<file path="src/rtl/exconv_fp32_pck16_pipe.sv">
// ============================================================================
// exconv_fp32_pck16_pipe : LANES x FP32->FP16 pack converter, 2-stage valid/ready
// Optional FP16 subnormal outputs: define FP16_DENORM_EN.      Revision: 1.0
// ============================================================================
`default_nettype none

module exconv_fp32_pck16_pipe #(
    parameter int LANES = 4
) (
    input  logic                 clock,
    input  logic                 reset_n,
    input  logic                 in_valid,
    output logic                 in_ready,
    input  logic [32*LANES-1:0]  in_data,
    input  logic [1:0]           in_mode,
    output logic                 out_valid,
    input  logic                 out_ready,
    output logic [16*LANES-1:0]  out_data,
    output logic [3:0]           out_exc,
    output logic [3:0]           sts_flags,
    input  logic                 clr_flags
);

    localparam logic [14:0] C_INF_MAG = 15'h7C00;
    localparam logic [14:0] C_MAX_MAG = 15'h7BFF;
    localparam logic [14:0] C_QNAN_HI = 15'h7E00;

    // Returns {exc[3:0] = {NV,OF,UF,NX}, half[15:0]} for one lane.
    function automatic logic [19:0] cvt_lane(input logic [31:0] f, input logic [1:0] mode);
        logic        s;
        logic [7:0]  e;
        logic [22:0] m;
        logic [14:0] mag;
        logic [14:0] sum;
        logic [14:0] ovf_mag;
        logic [3:0]  exc;
        logic        g;
        logic        st;
        logic        inc;
`ifdef FP16_DENORM_EN
        logic [7:0]  shift;
        logic [47:0] ext;
        logic        dg;
        logic        dst;
        logic        dinc;
`endif
        s       = f[31];
        e       = f[30:23];
        m       = f[22:0];
        g       = m[12];
        st      = |m[11:0];
        inc     = ~mode[0] & g & (st | m[13]);
        // A mantissa carry ripples into the exponent field through the add.
        sum     = {5'(e - 8'd112), m[22:13]} + 15'(inc);
        ovf_mag = mode[1] ? C_MAX_MAG : C_INF_MAG;
        mag     = '0;
        exc     = '0;

        if (e == 8'hFF) begin
            if (m == '0) begin
                mag = C_INF_MAG;
            end else begin
                mag    = C_QNAN_HI | {6'b0, m[21:13]};
                exc[3] = ~m[22];
            end
        end else if ((e >= 8'd143) || ((e >= 8'd113) && (sum[14:10] == 5'h1F))) begin
            mag = ovf_mag;
            exc = 4'b0101;
        end else if (e >= 8'd113) begin
            mag    = sum;
            exc[0] = g | st;
        end else if ((e != 8'd0) || (m != '0)) begin
`ifdef FP16_DENORM_EN
            shift = 8'd126 - e;
            // Beyond 24 bits of shift only a sticky remainder survives.
            if (shift > 8'd24) begin
                ext = 48'd1;
            end else begin
                ext = {1'b1, m, 24'b0} >> shift;
            end
            dg   = ext[23];
            dst  = |ext[22:0];
            dinc = ~mode[0] & dg & (dst | ext[24]);
            mag  = 15'(ext[47:24] + 24'(dinc));
            exc  = {2'b00, dg | dst, dg | dst};
`else
            exc = 4'b0011;
`endif
        end
        return {exc, s, mag};
    endfunction

    logic                  adv;
    logic [16*LANES-1:0]   cvt_data;
    logic [3:0]            cvt_exc;
    logic [19:0]           lane_res;

    logic                  s1_valid_q, s1_valid_d;
    logic [16*LANES-1:0]   s1_data_q,  s1_data_d;
    logic [3:0]            s1_exc_q,   s1_exc_d;
    logic                  out_valid_q, out_valid_d;
    logic [16*LANES-1:0]   out_data_q,  out_data_d;
    logic [3:0]            out_exc_q,   out_exc_d;
    logic [3:0]            sts_q,       sts_d;

    assign adv = ~out_valid_q | out_ready;

    always_comb begin
        cvt_data = '0;
        cvt_exc  = '0;
        lane_res = '0;
        for (int i = 0; i < LANES; i++) begin
            lane_res              = cvt_lane(in_data[32*i +: 32], in_mode);
            cvt_data[16*i +: 16]  = lane_res[15:0];
            cvt_exc               = cvt_exc | lane_res[19:16];
        end
    end

    always_comb begin
        s1_valid_d  = s1_valid_q;
        s1_data_d   = s1_data_q;
        s1_exc_d    = s1_exc_q;
        out_valid_d = out_valid_q;
        out_data_d  = out_data_q;
        out_exc_d   = out_exc_q;
        sts_d       = clr_flags ? 4'b0000 : sts_q;
        if (adv) begin
            s1_valid_d  = in_valid;
            s1_data_d   = cvt_data;
            s1_exc_d    = cvt_exc;
            out_valid_d = s1_valid_q;
            out_data_d  = s1_data_q;
            // Bubbles carry no flags into the output or the sticky status.
            out_exc_d   = s1_valid_q ? s1_exc_q : 4'b0000;
            if (s1_valid_q) begin
                sts_d = sts_d | s1_exc_q;
            end
        end
    end

    always_ff @(posedge clock or negedge reset_n) begin
        if (!reset_n) begin
            s1_valid_q  <= 1'b0;
            s1_data_q   <= '0;
            s1_exc_q    <= '0;
            out_valid_q <= 1'b0;
            out_data_q  <= '0;
            out_exc_q   <= '0;
            sts_q       <= '0;
        end else begin
            s1_valid_q  <= s1_valid_d;
            s1_data_q   <= s1_data_d;
            s1_exc_q    <= s1_exc_d;
            out_valid_q <= out_valid_d;
            out_data_q  <= out_data_d;
            out_exc_q   <= out_exc_d;
            sts_q       <= sts_d;
        end
    end

    assign in_ready  = adv;
    assign out_valid = out_valid_q;
    assign out_data  = out_data_q;
    assign out_exc   = out_exc_q;
    assign sts_flags = sts_q;

endmodule

`default_nettype wire
</file>
<file path="config.mk">
export PLATFORM = asap7
export DESIGN_NAME = exconv_fp32_pck16_pipe
export DESIGN_NICKNAME = d
export VERILOG_FILES = /design/src/rtl/exconv_fp32_pck16_pipe.sv
export SDC_FILE = /design/constraint.sdc
export NUM_CORES = 1
export LEC_CHECK = 0
export ABC_CLOCK_PERIOD_IN_PS = 273
export BUFFER_PORTS_ARGS = -buffer_cell BUFx2_ASAP7_75t_R
export CORE_AREA = 1 1 19.2 19.4
export CORNER = BC
export CTS_CLUSTER_SIZE = 25
export DETAILED_ROUTE_END_ITERATION = 6
export DIE_AREA = 0 0 20.2 20.4
export GPL_TIMING_DRIVEN = 0
export SLEW_MARGIN = 20
export SYNTH_ARGS = -nofsm -noshare
export SYNTH_HDL_FRONTEND = slang
export SYNTH_SLANG_ARGS = --single-unit
</file>
<file path="constraint.sdc">
# times in ps, capacitances in fF
create_clock -name clock -period 273 [get_ports clock]
set_clock_uncertainty 20 [all_clocks]
set_input_delay 54.6 -clock clock [delete_from_list [all_inputs] [get_ports clock]]
set_output_delay 54.6 -clock clock [all_outputs]
set_load 10 [all_outputs]
</file>
# Yosys cells after proc, flatten, opt, wreduce, memory -nomap -nowiden
# Index checks and enable logic that the tools add are counted.
op_classes:
  n_addsub: 8
  mux: 49
  bitwise: 27
  magnitude_cmp: 8
  n_reduce_logical: 28
  n_eq_ne: 8
ops:
  columns: ["operator", "count"]
  rows:
  - ["$mux 15", 12]
  - ["$logic_not 23->1", 4]
  - ["$reduce_bool 23->1", 4]
  - ["$add 15x1->15", 4]
  - ["$reduce_or 12->1", 4]
  - ["$mux 10", 4]
  - ["$eq 8x8->1 const B", 4]
  - ["$ge 8x7->1 const B", 4]
  - ["$ge 8x8->1 const B", 4]
  - ["$mux 4", 8]
  - ["$reduce_bool 8->1", 4]
  - ["$eq 5x5->1 const B", 4]
  - ["$sub 5x5->5 const B", 4]
  - ["$or 4x4->4", 4]
  - ["$mux 1", 15]
  - ["$mux 3", 5]
  - ["$mux 11", 1]
  - ["$or 1x1->1", 9]
  - ["$and 1x1->1", 8]
  - ["$logic_or 1x1->1", 8]
  - ["$mux 2", 4]
  - ["$not 1->1", 6]
  - ["$logic_and 1x1->1", 4]
word_totals:
  ff_bits: 142
  out_inout_bits: 74
  inputBits: 135
  wordCells: 135

# Logic depth before layout (Yosys ltp)
# Gate-level depths: netlist of run 1.
depth:
  word_depth: 12
  ltp_mapped: 9
  ltp_nobuf: 7

# Least setup slack after synthesis of run 1
# No wires, ideal clock.
synth_timing:
  kind: "input-to-reg"
  start: "input in_data[102]"
  end: "register s1_exc_q[0]"
  n_path_buf: 0
  setup_slack_ps: -11.9
  arrival_ps: 259.7
  required_ps: 247.8
  path_stages: 7
  cell_sequence: "OR4x1 OR5x1 OR5x1 OR5x1 OA211x2 OR5x1 OA21x2"
synth_between:
  elab_chain_len: 10
synth_rtl:
  columns: ["element", "line", "text"]
  rows:
  - ["start: declaration", "14", "input logic [32*LANES-1:0] in_data,"]
  - ["$reduce_or 12->1", "51", "st = |m[11:0];"]
  - ["$or 1x1->1", "52", "inc = ~mode[0] & g & (st | m[13]);"]
  - ["$and 1x1->1", "52", null]
  - ["$add 15x1->15", "54", "sum = {5'(e - 8'd112), m[22:13]} + 15'(inc);"]
  - ["$eq 5x5->1", "66", "end else if ((e >= 8'd143) || ((e >= 8'd113) && (sum[14:10] == 5'h1F))) begin"]
  - ["$logic_and 1x1->1", "66", null]
  - ["$logic_or 1x1->1", "66", null]
  - ["$mux 4 *", "66", null]
  - ["$mux 3 *", "59", "if (e == 8'hFF) begin"]
  - ["$or 4x4->4 *", "115", "cvt_exc = cvt_exc | lane_res[19:16];"]
  - ["end signal: assignment", "145", "s1_exc_q <= '0;"]
  - ["end signal: assignment", "153", "s1_exc_q <= s1_exc_d;"]
  - ["end: declaration", "100", "logic [3:0] s1_exc_q, s1_exc_d;"]
# Every way passes the cells marked *; elsewhere a longest branch is shown, timed or not.
# A chain may end at the register's enable or synchronous reset.

# Worst setup path in the final report of run 1
layout_timing:
  start: "register out_valid_q (netlist: out_valid)"
  end: "output in_ready"
layout_between:
  elab_chain_len: 2
layout_rtl:
  columns: ["element", "line", "text"]
  rows:
  - ["start: declaration", "101", "logic out_valid_q, out_valid_d;"]
  - ["start signal: assignment", "154", "out_valid_q <= out_valid_d;"]
  - ["$not 1->1", "106", "assign adv = ~out_valid_q | out_ready;"]
  - ["$or 1x1->1", "106", null]
  - ["end: declaration", "13", "output logic in_ready,"]
# No other way between the ends.

==> results of run 1 <==
## metal layers
layer | GRT usage | wire length (µm) | up-vias
M6 | 0 | 0 | 0
M4 | 0.0356 | 374 | 126
M7 | 0 | 0 | -
M2 | 0.243 | 1380 | 5882
M5 | 0.0356 | 168 | 2
M1 | - | - | 3981
M3 | 0.182 | 1500 | 676
## metrics by stage
step | hold slack (ps) | std cells | power (W) | utilization
floorplan | 16.3 | 1108 | 0.00175 | -
global placement | 18.7 | 1445 | 0.00200 | 0.474
detailed placement | 18.8 | 1448 | 0.00201 | 0.477
CTS | 0.202 | 1495 | 0.00282 | 0.498
global route | 0.114 | 1496 | 0.00288 | 0.498
finish | 3.99 | 1496 | 0.00280 | 0.498
## worst paths after layout
| check | end | depth (start not counted) |
|---|---|---|
| hold / removal | s1_data_q[33]$_DFFE_PN0P_ | 3 |
| hold reg to reg | out_valid$_DFFE_PN0P_ | 1 |
| setup / recovery | in_ready | 4 |
| max in group asynchronous | s1_data_q[32]$_DFFE_PN0P_ | 6 |
| min in group asynchronous | s1_data_q[5]$_DFFE_PN0P_ | 4 |
| setup reg to reg | out_data[26]$_DFFE_PN0P_ | 8 |
## sequential cells by signal, summed over array words and instances (netlist names)
name and flops:
sts_flags 4, out_data 64, out_valid 1, s1_data_q 64, s1_valid_q 1, out_exc 4, s1_exc_q 4
## power breakdown
| group | switching [W] | internal (W) |
|---|---|---|
| Combinational | 0.000665 | 0.000391 |
| Sequential | 0.0000870 | 0.000861 |
| Clock | 0.000325 | 0.000468 |
| Total | 0.00108 | 0.00172 |
## area by class of cell
cell class / instances / share of cell area
Inverter: 144 / 0.0386
Multi-Input combinational cell: 627 / 0.408
Tap cell: 134 / 0.0239
Clock inverter: 7 / 0.00384
Buffer: 51 / 0.0235
Clock buffer: 22 / 0.0270
Sequential cell: 142 / 0.329
Tie cell: 142 / 0.0380
Timing Repair Buffer: 227 / 0.107
## cell usage in the layout, fill, tap and decap left out, drive strengths merged, types with 30 or more instances in the layout
cell,netlist,final
AND2,32,32
AND3,36,36
BUF,53,300
DFFASRHQN,142,142
INV,144,151
NAND2,111,111
OA21,116,116
OR3,41,41
TIEHI,1,142
XNOR2,30,30
## logic make-up (layout without fill, tap and decap cells)
kind of cell,after synthesis,after routing,synth area share
AND/OR/NAND/NOR,330,330,0.236
XOR/XNOR,39,39,0.0478
other,1,142,0.000335
flip-flops,142,142,0.412
AO/OA/AOI/OAI,258,258,0.226
buffers and inverters,197,451,0.0780
## what timing repair did
item,CTS,global route
hold buffers,16,1
setup endpoints to repair,1,1
hold endpoints to repair,33,1
setup buffers,3,1
pin swaps,1,1
resized for setup,12,1
## worst register-to-register path, delay by kind of cell (launching register included)
| family | cells | stage delay (ps) |
|---|---|---|
| simple gates | 2 | 33 |
| flops | 1 | 49 |
| compound gates | 1 | 17 |
| buf+inv | 5 | 124 |
==> report_table.html, run 1 <==
<table>
<tr><th>Metric</th><th>Value</th></tr>
<tr><th colspan="2">Outcome</th></tr>
<tr><td>Outcome</td><td>finished clean</td></tr>
<tr><th colspan="2">Placed design</th></tr>
<tr><td>Final estimated routing congestion in global placement</td><td>0.585</td></tr>
<tr><td>Worst-case setup slack after placement</td><td>-47.3 ps</td></tr>
<tr><td>Post-DP HPWL</td><td>2650 µm</td></tr>
<tr><td>Placement-stage cell area</td><td>157 µm²</td></tr>
<tr><td>Input/output buffers</td><td>203</td></tr>
<tr><th colspan="2">Finish</th></tr>
<tr><td>Storage cell area</td><td>53.8 µm²</td></tr>
<tr><td>Finished layout cell area</td><td>163 µm²</td></tr>
<tr><td>Area taken by multi-input logic gates</td><td>66.7 µm²</td></tr>
<tr><td>Fill cells</td><td>1,877</td></tr>
<tr><td>Number of nets at the end of the flow</td><td>1,487</td></tr>
<tr><td>Area growth from synthesis to layout</td><td>25.0%</td></tr>
<tr><td># diodes</td><td>0</td></tr>
<tr><td>Share of cells above drive strength 1</td><td>0.399</td></tr>
<tr><th colspan="2">Global routing</th></tr>
<tr><td>GR Util All Layers</td><td>0.100</td></tr>
<tr><td>GR Overflow Total</td><td>0</td></tr>
<tr><td>Vias in the first global route</td><td>9,655</td></tr>
<tr><td>First-pass GRT wire length</td><td>5150 µm</td></tr>
<tr><td>Pin count of the biggest net entering global routing</td><td>46</td></tr>
<tr><th colspan="2">Die</th></tr>
<tr><td>Die W</td><td>20.2 µm</td></tr>
<tr><td>Number of placement rows</td><td>67</td></tr>
<tr><td>IO Pins</td><td>209</td></tr>
<tr><td>Starting density of the core</td><td>0.398</td></tr>
<tr><td>Die extent in y</td><td>20.4 µm</td></tr>
<tr><td>Total die area</td><td>412 µm²</td></tr>
<tr><td>Area of the core</td><td>328 µm²</td></tr>
<tr><th colspan="2">Routing</th></tr>
<tr><td>Routed vias/inst</td><td>7.13</td></tr>
<tr><td>DR WL/cell</td><td>2.29 µm</td></tr>
<tr><td>ANT nets after route</td><td>0</td></tr>
<tr><td>Total vias in the final route</td><td>10,700</td></tr>
<tr><td>Remaining DRCs</td><td>0</td></tr>
<tr><td>Total iterations of the first detailed-routing run</td><td>4</td></tr>
<tr><td>Violation count after the first detailed-route iteration</td><td>389</td></tr>
<tr><td>Detailed-route wire length</td><td>3420 µm</td></tr>
<tr><th colspan="2">Timing</th></tr>
<tr><td>Final setup violating endpoints</td><td>0</td></tr>
<tr><td>Fin crit period</td><td>262 ps</td></tr>
<tr><td>Rel. slew slack</td><td>0.652</td></tr>
<tr><td>Number of max-slew violations in the final report</td><td>0</td></tr>
<tr><td>Aggregate negative setup slack</td><td>0 ps</td></tr>
<tr><td>Fin crit share</td><td>0.959</td></tr>
<tr><td>Hold Fails Final Rpt</td><td>0</td></tr>
<tr><td>Fmax</td><td>3.82 GHz</td></tr>
<tr><td>Unrepaired setup endpoints after global routing</td><td>false</td></tr>
<tr><td>Post-route worst setup slack</td><td>11.1 ps</td></tr>
<tr><td>Transition time at the pin with the least slew margin</td><td>111 ps</td></tr>
<tr><th colspan="2">Hold path</th></tr>
<tr><td>Class of the tightest hold or removal check</td><td>in2reg</td></tr>
<tr><td>Startpoint of the most critical hold path</td><td>in_data[78]</td></tr>
<tr><th colspan="2">Run</th></tr>
<tr><td>Max_cap viols</td><td>0</td></tr>
<tr><th colspan="2">Logic synthesis</th></tr>
<tr><td>Number of standard cells after synthesis</td><td>967</td></tr>
<tr><td>Share of synthesized area occupied by flip-flops and latches</td><td>0.412</td></tr>
<tr><td>Number of distinct library cell variants in the gate-level netlist after synthesis</td><td>36</td></tr>
<tr><td>Most frequent cell after synthesis</td><td>INVx1</td></tr>
<tr><td>Register bit count reported by yosys</td><td>142</td></tr>
<tr><td>Syn_area_per_cell</td><td>0.135 µm²</td></tr>
<tr><td>Synthesis Warnings</td><td>1</td></tr>
<tr><td>Synth cell count leaders</td><td>144 x INVx1, 142 x DFFASRHQNx1, 116 x OA21x2</td></tr>
<tr><td>Dominant cell type by area after synthesis</td><td>DFFASRHQNx1</td></tr>
<tr><td>Most instantiated flip-flop cell in the synthesis netlist</td><td>DFFASRHQNx1</td></tr>
<tr><td>Fraction of synthesis flops using an asynchronous set or reset pin</td><td>1.00</td></tr>
<tr><td>Yosys top cell area share</td><td>0.412</td></tr>
<tr><td>Largest cells by area after synthesis</td><td>DFFASRHQNx1 41%, OA21x2 9.1%, NAND2x1 7.4%</td></tr>
<tr><td>Netlist area before placement</td><td>131 µm²</td></tr>
<tr><th colspan="2">Power</th></tr>
<tr><td>Cell Pwr Density</td><td>17,100 nW/µm²</td></tr>
<tr><td>Max IR drop VDD</td><td>5.36 mV</td></tr>
<tr><td>Static leakage</td><td>84.1 nW</td></tr>
<tr><th colspan="2">Worst setup path</th></tr>
<tr><td>Launch instance of the worst register-to-register path</td><td>out_valid$_DFFE_PN0P_</td></tr>
<tr><td>Crit path required time</td><td>198 ps</td></tr>
<tr><td>Critical Path Start Type</td><td>flip-flop</td></tr>
<tr><td>Critical Path Fanout Max</td><td>20</td></tr>
<tr><td>CP delay by family, top</td><td>flip-flops</td></tr>
<tr><td>Setup Crit Path Kind</td><td>reg2out</td></tr>
<tr><td>Nature of the critical path endpoint</td><td>primary output</td></tr>
<tr><td>Cells along the critical path</td><td>NOR2x2 -&gt; INVx2 -&gt; BUFx6f -&gt; BUFx12f</td></tr>
<tr><td>Max stage delay cell, worst path</td><td>DFFASRHQNx1</td></tr>
<tr><td>Crit. Startpoint</td><td>out_valid$_DFFE_PN0P_</td></tr>
<tr><td>Worst Path Arrival</td><td>187 ps</td></tr>
<tr><td>Slowest stage delay, CP</td><td>49 ps</td></tr>
<tr><td>Buf+Inv Stages, Crit Path</td><td>3</td></tr>
<tr><td>Flop2flop setup slack</td><td>15 ps</td></tr>
<tr><th colspan="2">Clocking</th></tr>
<tr><td>Clock transition at the registers of the reported paths</td><td>13 ps</td></tr>
<tr><td>Clock tree from TritonCTS</td><td>built</td></tr>
<tr><td>Total clock buffers created by CTS</td><td>17</td></tr>
<tr><td>Buffer depth of the longest clock path</td><td>2</td></tr>
<tr><td>Root cell of the clock tree</td><td>BUFx4</td></tr>
<tr><td>Num Clock Sinks</td><td>142</td></tr>
<tr><td>Clk Latency, worst-skew pair</td><td>64 ps</td></tr>
<tr><td>Maximum level of the CTS H-tree</td><td>4</td></tr>
</table>
Power figures use the tool's default switching activity.
==> inputs of run 2 (changes only) <==
--- a/config.mk
+++ b/config.mk
@@ -7,12 +7,15 @@
 export LEC_CHECK = 0
 export ABC_CLOCK_PERIOD_IN_PS = 273
 export BUFFER_PORTS_ARGS = -buffer_cell BUFx2_ASAP7_75t_R
+export CELL_PAD_IN_SITES_DETAIL_PLACEMENT = 0
+export CELL_PAD_IN_SITES_GLOBAL_PLACEMENT = 1
 export CORE_AREA = 1 1 19.2 19.4
 export CORNER = BC
 export CTS_CLUSTER_SIZE = 25
 export DETAILED_ROUTE_END_ITERATION = 6
 export DIE_AREA = 0 0 20.2 20.4
 export GPL_TIMING_DRIVEN = 0
+export PLACE_DENSITY_LB_ADDON = 0.1
 export SLEW_MARGIN = 20
 export SYNTH_ARGS = -nofsm -noshare
 export SYNTH_HDL_FRONTEND = slang
==> report_table.html, run 2 (synthesis gave the netlist of run 1 again) <==
<table>
<tr><th>Metric</th><th>Value</th></tr>
<tr><th colspan="2">Power</th></tr>
<tr><td>Flop pwr share</td><td>0.331 (-0.008)</td></tr>
<tr><td>Comb power frac</td><td>0.369 (-0.008)</td></tr>
<tr><td>Max IR drop VDD</td><td>6.21 mV (+16%)</td></tr>
<tr><td>Switching component of the power</td><td>0.00108 W (about the same)</td></tr>
<tr><td>Clk network pwr share</td><td>0.300 (+0.016)</td></tr>
<tr><td>Static leakage</td><td>84.2 nW (+0.12%)</td></tr>
<tr><td>Switching Fraction</td><td>0.377 (-0.00839)</td></tr>
<tr><td>Internal power</td><td>0.00178 W (+3.7%)</td></tr>
<tr><td>Cell Pwr Density</td><td>17,500 nW/µm² (+2.2%)</td></tr>
<tr><th colspan="2">Finish</th></tr>
<tr><td>Share of cells above drive strength 1</td><td>0.399 (about the same)</td></tr>
<tr><td>Area growth from synthesis to layout</td><td>25.1% (about the same)</td></tr>
<tr><td>Final Instance Count excl. Fillers</td><td>1,497 (+0.067%)</td></tr>
<tr><td>Finished layout cell area</td><td>164 µm² (about the same)</td></tr>
<tr><td>Number of nets at the end of the flow</td><td>1,485 (-0.13%)</td></tr>
<tr><td># diodes</td><td>0 (unchanged)</td></tr>
<tr><td>Most common cell after layout, fill and taps aside</td><td>BUFx2</td></tr>
<tr><td>Commonest cells after routing, fill and taps aside</td><td>266 x BUFx2, 143 x INVx1, 142 x DFFASRHQNx1, 142 x TIEHIx1, 116 x OA21x2</td></tr>
<tr><td>Fill cells</td><td>1,944 (+3.6%)</td></tr>
<tr><th colspan="2">Die</th></tr>
<tr><td>Number of placement rows</td><td>67 (unchanged)</td></tr>
<tr><td>Total die area</td><td>412 µm² (unchanged)</td></tr>
<tr><td>IO Pins</td><td>209 (unchanged)</td></tr>
<tr><td>Area of the core</td><td>328 µm² (unchanged)</td></tr>
<tr><td>Starting density of the core</td><td>0.398 (unchanged)</td></tr>
<tr><td>Die W</td><td>20.2 µm (unchanged)</td></tr>
<tr><td>Die extent in y</td><td>20.4 µm (unchanged)</td></tr>
<tr><th colspan="2">Clocking</th></tr>
<tr><td>Clock tree from TritonCTS</td><td>built</td></tr>
<tr><td>Clk Latency, worst-skew pair</td><td>64 ps (about the same)</td></tr>
<tr><td>Clock transition at the registers of the reported paths</td><td>12 ps (about the same)</td></tr>
<tr><td>Root cell of the clock tree</td><td>BUFx4</td></tr>
<tr><td>Total clock buffers created by CTS</td><td>17 (unchanged)</td></tr>
<tr><td>Maximum level of the CTS H-tree</td><td>4 (unchanged)</td></tr>
<tr><td>Buffer depth of the longest clock path</td><td>2 (unchanged)</td></tr>
<tr><td>Num Clock Sinks</td><td>142 (unchanged)</td></tr>
<tr><th colspan="2">Global routing</th></tr>
<tr><td>First-pass GRT wire length</td><td>5250 µm (+2.0%)</td></tr>
<tr><td>GR Overflow Total</td><td>0 (unchanged)</td></tr>
<tr><td>Pin count of the biggest net entering global routing</td><td>62 (+35%)</td></tr>
<tr><td>GR Util All Layers</td><td>0.102 (+0.00205)</td></tr>
<tr><td>Vias in the first global route</td><td>9,742 (+0.90%)</td></tr>
<tr><th colspan="2">Worst setup path</th></tr>
<tr><td>Crit path required time</td><td>298 ps (+99 ps)</td></tr>
<tr><td>Slowest stage delay, CP</td><td>50 ps (about the same)</td></tr>
<tr><td>Setup Crit Path Kind</td><td>in2reg</td></tr>
<tr><td>Cell with the most instances on the worst path</td><td>AND5x1</td></tr>
<tr><td>Worst Path Arrival</td><td>291 ps (+104 ps)</td></tr>
<tr><td>Critical Path Start Type</td><td>input pin</td></tr>
<tr><td>Max stage delay cell, worst path</td><td>AND5x1</td></tr>
<tr><td>Cells along the critical path</td><td>BUFx2 -&gt; INVx1 -&gt; AND5x1 -&gt; AND5x1 -&gt; OR3x1 -&gt; OA21x2 -&gt; BUFx3 -&gt; AO221x1 -&gt; AO22x1</td></tr>
<tr><td>Critical Path Fanout Max</td><td>10 (-50%)</td></tr>
<tr><td>Nature of the critical path endpoint</td><td>flip-flop</td></tr>
<tr><th colspan="2">Timing</th></tr>
<tr><td>Worst hold slack after final layout</td><td>4.09 ps (+0.0999 ps)</td></tr>
<tr><td>Number of max-slew violations in the final report</td><td>0 (unchanged)</td></tr>
<tr><td>Rel. slew slack</td><td>0.697 (+0.0444)</td></tr>
<tr><td>Fin crit share</td><td>0.975 (+0.0152)</td></tr>
<tr><td>Hold Fails Final Rpt</td><td>0 (unchanged)</td></tr>
<tr><td>Fmax</td><td>3.76 GHz (-1.6%)</td></tr>
<tr><td>Transition time at the pin with the least slew margin</td><td>97.0 ps (-14.2 ps)</td></tr>
<tr><td>Final setup violating endpoints</td><td>0 (unchanged)</td></tr>
<tr><td>Unrepaired setup endpoints after global routing</td><td>false</td></tr>
<tr><td>Post-route worst setup slack</td><td>6.94 ps (-4.14 ps)</td></tr>
<tr><td>Fin crit period</td><td>266 ps (+4.14 ps)</td></tr>
<tr><th colspan="2">Routing</th></tr>
<tr><td>DR WL/cell</td><td>2.33 µm (+1.9%)</td></tr>
<tr><td>Routed vias/inst</td><td>7.15 (+0.21%)</td></tr>
<tr><td>Total vias in the final route</td><td>10,700 (+0.28%)</td></tr>
<tr><td>Violation count after the first detailed-route iteration</td><td>318 (-18%)</td></tr>
<tr><td>ANT nets after route</td><td>0 (unchanged)</td></tr>
<tr><td>Total iterations of the first detailed-routing run</td><td>4 (unchanged)</td></tr>
<tr><td>Detailed-route wire length</td><td>3490 µm (+1.9%)</td></tr>
<tr><td>Remaining DRCs</td><td>0 (unchanged)</td></tr>
<tr><th colspan="2">Placed design</th></tr>
<tr><td>Worst-case setup slack after placement</td><td>-47.6 ps (-0.250 ps)</td></tr>
<tr><td>Input/output buffers</td><td>203 (unchanged)</td></tr>
<tr><td>Inst Count DP</td><td>1,447 (-0.069%)</td></tr>
<tr><td>Post-DP HPWL</td><td>2650 µm (-0.16%)</td></tr>
<tr><td>Final estimated routing congestion in global placement</td><td>0.594 (+1.6%)</td></tr>
<tr><td>Placement-stage cell area</td><td>156 µm² (-0.20%)</td></tr>
<tr><th colspan="2">Run</th></tr>
<tr><td>Max_cap viols</td><td>0 (unchanged)</td></tr>
<tr><th colspan="2">Outcome</th></tr>
<tr><td>Outcome</td><td>finished clean</td></tr>
<tr><th colspan="2">Hold path</th></tr>
<tr><td>Class of the tightest hold or removal check</td><td>in2reg</td></tr>
</table>
==> run 2: critical path, delay by kind of cell <==
family	cells	cell delay, ps
buffers and inverters	3	66
AO/OA/AOI/OAI	3	59
AND/OR/NAND/NOR	3	104
==> run 2: path summary, 6_finish.rpt <==
path	from	end	slack, ps	cells past startpoint
max reg2reg	out_valid$_DFFE_PN0P_	out_data[26]$_DFFE_PN0P_	24	7
min in group asynchronous	reset_n	s1_data_q[63]$_DFFE_PN0P_	13	4
max in group asynchronous	reset_n	out_data[52]$_DFFE_PN0P_	179	4
min	in_data[78]	s1_data_q[33]$_DFFE_PN0P_	4	3
max	in_mode[0]	s1_data_q[51]$_DFFE_PN0P_	7	9
min reg2reg	sts_flags[0]$_DFF_PN0_	sts_flags[0]$_DFF_PN0_	19	1
==> run 2: power by group through the flow <==
stage               combinational (W)  clock (W)  sequential [W]
global route                  0.00110   0.000894        0.000954
floorplan                    0.000794          0        0.000951
global placement              0.00104          0        0.000966
detailed placement            0.00105          0        0.000961
CTS                           0.00106   0.000870        0.000948
finish                        0.00105   0.000859        0.000947
==> run 2: area by class of cell <==
type                    count  area [µm²]  area share
plain buffers              51        3.83      0.0234
clock buffers              26        5.13      0.0314
clock inverters             6       0.496     0.00303
inverters                 144        6.31      0.0386
multi-input cells         627        66.7       0.408
flip-flops and latches    142        53.8       0.329
well taps                 134        3.91      0.0239
tie cells                 142        6.21      0.0380
repair buffers            225        17.2       0.105
==> run 2: stage by stage <==
stage	utilization	power, W	setup TNS [ps]
3_3_place_gp	0.474	0.00201	-1798
2_1_floorplan	-	0.00175	0
4_1_cts	0.499	0.00288	0
6_report	0.498	0.00286	0
5_1_grt	0.498	0.00294	0
3_5_place_dp	0.476	0.00201	-1798
==> run 2: repair_timing <==
action | 4_1_cts | 5_1_grt
hold buffers | 16 | 1
cloned | 0 | 0
gates resized for setup | 11 | 1
endpoints found under the hold margin | 34 | 1
setup buffers | 3 | 0
pin swaps | 1 | 1
setup endpoints to repair | 1 | 1
==> run 2: routing by layer <==
metal / vias up / part of all wire / wire length, µm / global-route usage
M6: 0 / 0.00057 / 2 / 0
M7: - / 0 / 0 / 0
M1: 3980 / - / - / -
M2: 5900 / 0.41 / 1420 / 0.245
M3: 666 / 0.45 / 1570 / 0.192
M5: 4 / 0.043 / 149 / 0.0329
M4: 147 / 0.099 / 344 / 0.0351
==> inputs of run 3 (changes only) <==
--- a/config.mk
+++ b/config.mk
@@ -11,6 +11,7 @@
 export CELL_PAD_IN_SITES_GLOBAL_PLACEMENT = 1
 export CORE_AREA = 1 1 19.2 19.4
 export CORNER = BC
+export CTS_BUF_LIST = BUFx4_ASAP7_75t_R BUFx8_ASAP7_75t_R
 export CTS_CLUSTER_SIZE = 25
 export DETAILED_ROUTE_END_ITERATION = 6
 export DIE_AREA = 0 0 20.2 20.4
==> report_table.html, run 3 (synthesis gave the netlist of run 1 again) <==
<table>
<tr><th>Metric</th><th>Value</th></tr>
<tr><th colspan="2">Timing</th></tr>
<tr><td>Fin crit period</td><td>268 ps (+1.75 ps)</td></tr>
<tr><td>Aggregate negative setup slack</td><td>0 ps (unchanged)</td></tr>
<tr><td>Transition time at the pin with the least slew margin</td><td>115 ps (+18.3 ps)</td></tr>
<tr><td>Unrepaired setup endpoints after global routing</td><td>false</td></tr>
<tr><td>Rel. slew slack</td><td>0.640 (-0.0570)</td></tr>
<tr><td>Post-route worst setup slack</td><td>5.19 ps (-1.75 ps)</td></tr>
<tr><td>Number of max-slew violations in the final report</td><td>0 (unchanged)</td></tr>
<tr><td>Fmax</td><td>3.73 GHz (-0.65%)</td></tr>
<tr><td>Worst hold slack after final layout</td><td>4.77 ps (+0.683 ps)</td></tr>
<tr><td>Hold Fails Final Rpt</td><td>0 (unchanged)</td></tr>
<tr><td>Final setup violating endpoints</td><td>0 (unchanged)</td></tr>
<tr><td>Fin crit share</td><td>0.981 (+0.00640)</td></tr>
<tr><th colspan="2">Global routing</th></tr>
<tr><td>GR Overflow Total</td><td>0 (unchanged)</td></tr>
<tr><td>Vias in the first global route</td><td>9,740 (-0.021%)</td></tr>
<tr><td>Pin count of the biggest net entering global routing</td><td>62 (unchanged)</td></tr>
<tr><td>GR Util All Layers</td><td>0.102 (about the same)</td></tr>
<tr><td>First-pass GRT wire length</td><td>5250 µm (about the same)</td></tr>
<tr><th colspan="2">Placed design</th></tr>
<tr><td>Placement-stage cell area</td><td>156 µm² (unchanged)</td></tr>
<tr><td>Final estimated routing congestion in global placement</td><td>0.594 (unchanged)</td></tr>
<tr><td>Input/output buffers</td><td>203 (unchanged)</td></tr>
<tr><td>Post-DP HPWL</td><td>2650 µm (unchanged)</td></tr>
<tr><td>Worst-case setup slack after placement</td><td>-47.6 ps (unchanged)</td></tr>
<tr><th colspan="2">Die</th></tr>
<tr><td>Number of placement rows</td><td>67 (unchanged)</td></tr>
<tr><td>Starting density of the core</td><td>0.398 (unchanged)</td></tr>
<tr><td>Die extent in y</td><td>20.4 µm (unchanged)</td></tr>
<tr><td>IO Pins</td><td>209 (unchanged)</td></tr>
<tr><td>Die W</td><td>20.2 µm (unchanged)</td></tr>
<tr><td>Total die area</td><td>412 µm² (unchanged)</td></tr>
<tr><td>Area of the core</td><td>328 µm² (unchanged)</td></tr>
<tr><th colspan="2">Power</th></tr>
<tr><td>Switching Fraction</td><td>0.399 (+0.0226)</td></tr>
<tr><td>Overall power of the completed layout</td><td>0.00267 W (-6.7%)</td></tr>
<tr><td>Flop pwr share</td><td>0.354 (+0.023)</td></tr>
<tr><td>Static leakage</td><td>83.2 nW (-1.2%)</td></tr>
<tr><td>Internal power</td><td>0.00160 W (-10%)</td></tr>
<tr><td>Comb power frac</td><td>0.398 (+0.029)</td></tr>
<tr><td>Max IR drop VDD</td><td>4.59 mV (-26%)</td></tr>
<tr><td>Clk network pwr share</td><td>0.248 (-0.052)</td></tr>
<tr><td>Switching component of the power</td><td>0.00107 W (-1.1%)</td></tr>
<tr><td>Cell Pwr Density</td><td>16,400 nW/µm² (-6.2%)</td></tr>
<tr><th colspan="2">Worst setup path</th></tr>
<tr><td>Slowest stage delay, CP</td><td>47 ps (-3 ps)</td></tr>
<tr><td>Buf+Inv Stages, Crit Path</td><td>3 (unchanged)</td></tr>
<tr><td>Cells along the critical path</td><td>BUFx2 -&gt; INVx1 -&gt; BUFx2 -&gt; AND5x1 -&gt; AND4x1 -&gt; XNOR2x2 -&gt; AND4x1 -&gt; AO21x1 -&gt; AO21x1</td></tr>
<tr><td>Critical path depth in cells</td><td>9 (unchanged)</td></tr>
<tr><td>Critical Path Start Type</td><td>input pin</td></tr>
<tr><td>Crit path required time</td><td>296 ps (-2 ps)</td></tr>
<tr><td>Critical Path Fanout Max</td><td>10 (unchanged)</td></tr>
<tr><td>Worst Path Arrival</td><td>291 ps (about the same)</td></tr>
<tr><td>CP delay by family, top</td><td>simple AND/OR/NAND/NOR gates</td></tr>
<tr><td>Setup Crit Path Kind</td><td>in2reg</td></tr>
<tr><td>Max stage delay cell, worst path</td><td>AND5x1</td></tr>
<tr><td>FF-to-FF path depth</td><td>7 (unchanged)</td></tr>
<tr><td>Nature of the critical path endpoint</td><td>flip-flop</td></tr>
<tr><th colspan="2">Finish</th></tr>
<tr><td># diodes</td><td>0 (unchanged)</td></tr>
<tr><td>Area growth from synthesis to layout</td><td>24.5%</td></tr>
<tr><td>Storage cell area</td><td>53.8 µm² (unchanged)</td></tr>
<tr><td>Commonest cells after routing, fill and taps aside</td><td>263 x BUFx2, 143 x INVx1, 142 x DFFASRHQNx1, 142 x TIEHIx1, 116 x OA21x2</td></tr>
<tr><td>Share of cells above drive strength 1</td><td>0.400 (+0.00132)</td></tr>
<tr><td>Area taken by multi-input logic gates</td><td>66.7 µm² (unchanged)</td></tr>
<tr><td>Finished layout cell area</td><td>163 µm² (-0.52%)</td></tr>
<tr><td>Fill cells</td><td>1,948 (+0.21%)</td></tr>
<tr><td>Most common cell after layout, fill and taps aside</td><td>BUFx2</td></tr>
<tr><td>Number of nets at the end of the flow</td><td>1,488 (+0.20%)</td></tr>
<tr><th colspan="2">Routing</th></tr>
<tr><td>Total iterations of the first detailed-routing run</td><td>4 (unchanged)</td></tr>
<tr><td>Violation count after the first detailed-route iteration</td><td>315 (-0.94%)</td></tr>
<tr><td>DR WL/cell</td><td>2.32 µm (-0.14%)</td></tr>
<tr><td>Routed vias/inst</td><td>7.10 (-0.67%)</td></tr>
<tr><td>ANT nets after route</td><td>0 (unchanged)</td></tr>
<tr><td>Total vias in the final route</td><td>10,600 (-0.47%)</td></tr>
<tr><td>Remaining DRCs</td><td>0 (unchanged)</td></tr>
<tr><td>Detailed-route wire length</td><td>3490 µm (about the same)</td></tr>
<tr><th colspan="2">Clocking</th></tr>
<tr><td>Buffer depth of the longest clock path</td><td>2 (unchanged)</td></tr>
<tr><td>Num Clock Sinks</td><td>142 (unchanged)</td></tr>
<tr><td>Clk Latency, worst-skew pair</td><td>60 ps (-4 ps)</td></tr>
<tr><td>Clock tree from TritonCTS</td><td>built</td></tr>
<tr><td>Total clock buffers created by CTS</td><td>17 (unchanged)</td></tr>
<tr><td>Clock transition at the registers of the reported paths</td><td>14 ps (+2 ps)</td></tr>
<tr><td>Root cell of the clock tree</td><td>BUFx4</td></tr>
<tr><td>Maximum level of the CTS H-tree</td><td>4 (unchanged)</td></tr>
<tr><th colspan="2">Hold path</th></tr>
<tr><td>Class of the tightest hold or removal check</td><td>in2async</td></tr>
<tr><th colspan="2">Run</th></tr>
<tr><td>Max_cap viols</td><td>0 (unchanged)</td></tr>
<tr><th colspan="2">Outcome</th></tr>
<tr><td>Outcome</td><td>finished clean</td></tr>
</table>
-- run 3: cell types whose count changed in the layout (fill, tap and decap cells not counted) --
cell	previous run	this run
BUFx12f	1	2
INVx2	1	6
BUFx8	3	19
BUFx10	16	0
BUFx4	2	3
BUFx2	266	263
BUFx12	5	0
BUFx3	6	10
-- run 3: cell type report --
cell class	count	share of cell area
Timing Repair Buffer	227	0.107
Inverter	144	0.0388
Clock inverter	11	0.00484
Tie cell	142	0.0382
Buffer	52	0.0252
Multi-Input combinational cell	627	0.410
Sequential cell	142	0.331
Clock buffer	21	0.0217
Tap cell	134	0.0240
-- run 3: metal layers --
layer,wire [µm],track usage,up-vias
M1,-,-,3986
M5,153,0.0338,0
M7,0,0,-
M2,1430,0.245,5886
M6,0,0,0
M4,342,0.0346,135
M3,1560,0.191,640
-- run 3: tightest hold or removal path: stages --
cell	delay, ps
BUFx2	10
BUFx4	20
BUFx16f	19
-- run 3: power groups by stage --
stage	clock (W)	combinational (W)	sequential (W)
4_1_cts	0.000672	0.00106	0.000947
2_1_floorplan	0	0.000794	0.000951
3_5_place_dp	0	0.00105	0.000961
5_1_grt	0.000693	0.00110	0.000953
6_report	0.000662	0.00106	0.000946
3_3_place_gp	0	0.00104	0.000966
-- run 3: path summary, 6_finish.rpt --
path                                        start  slack [ps]                        end
hold / removal                            reset_n           5  s1_data_q[63]$_DFFE_PN0P_
setup / recovery                       in_mode[0]           5  s1_data_q[25]$_DFFE_PN0P_
max in group asynchronous                 reset_n         184   out_data[36]$_DFFE_PN0P_
hold reg to reg            sts_flags[0]$_DFF_PN0_          19     sts_flags[0]$_DFF_PN0_
setup reg to reg            out_valid$_DFFE_PN0P_          22   out_data[26]$_DFFE_PN0P_
min in group clock                    in_data[84]           7  s1_data_q[39]$_DFFE_PN0P_
-- run 3: repair_timing --
| item | in CTS | in global routing |
|---|---|---|
| endpoints found under the hold margin | 34 | 0 |
| hold buffers | 15 | 0 |
| pin swaps | 1 | 1 |
| endpoints found under the setup margin | 1 | 1 |
| resized for setup | 10 | 2 |
| setup buffers | 2 | 5 |
-- run 3: metrics by stage --
step | instances | utilization
finish | 1500 | 0.496
global route | 1500 | 0.496
CTS | 1495 | 0.494
detailed placement | 1447 | 0.476
global placement | 1445 | 0.474
floorplan | 1108 | -
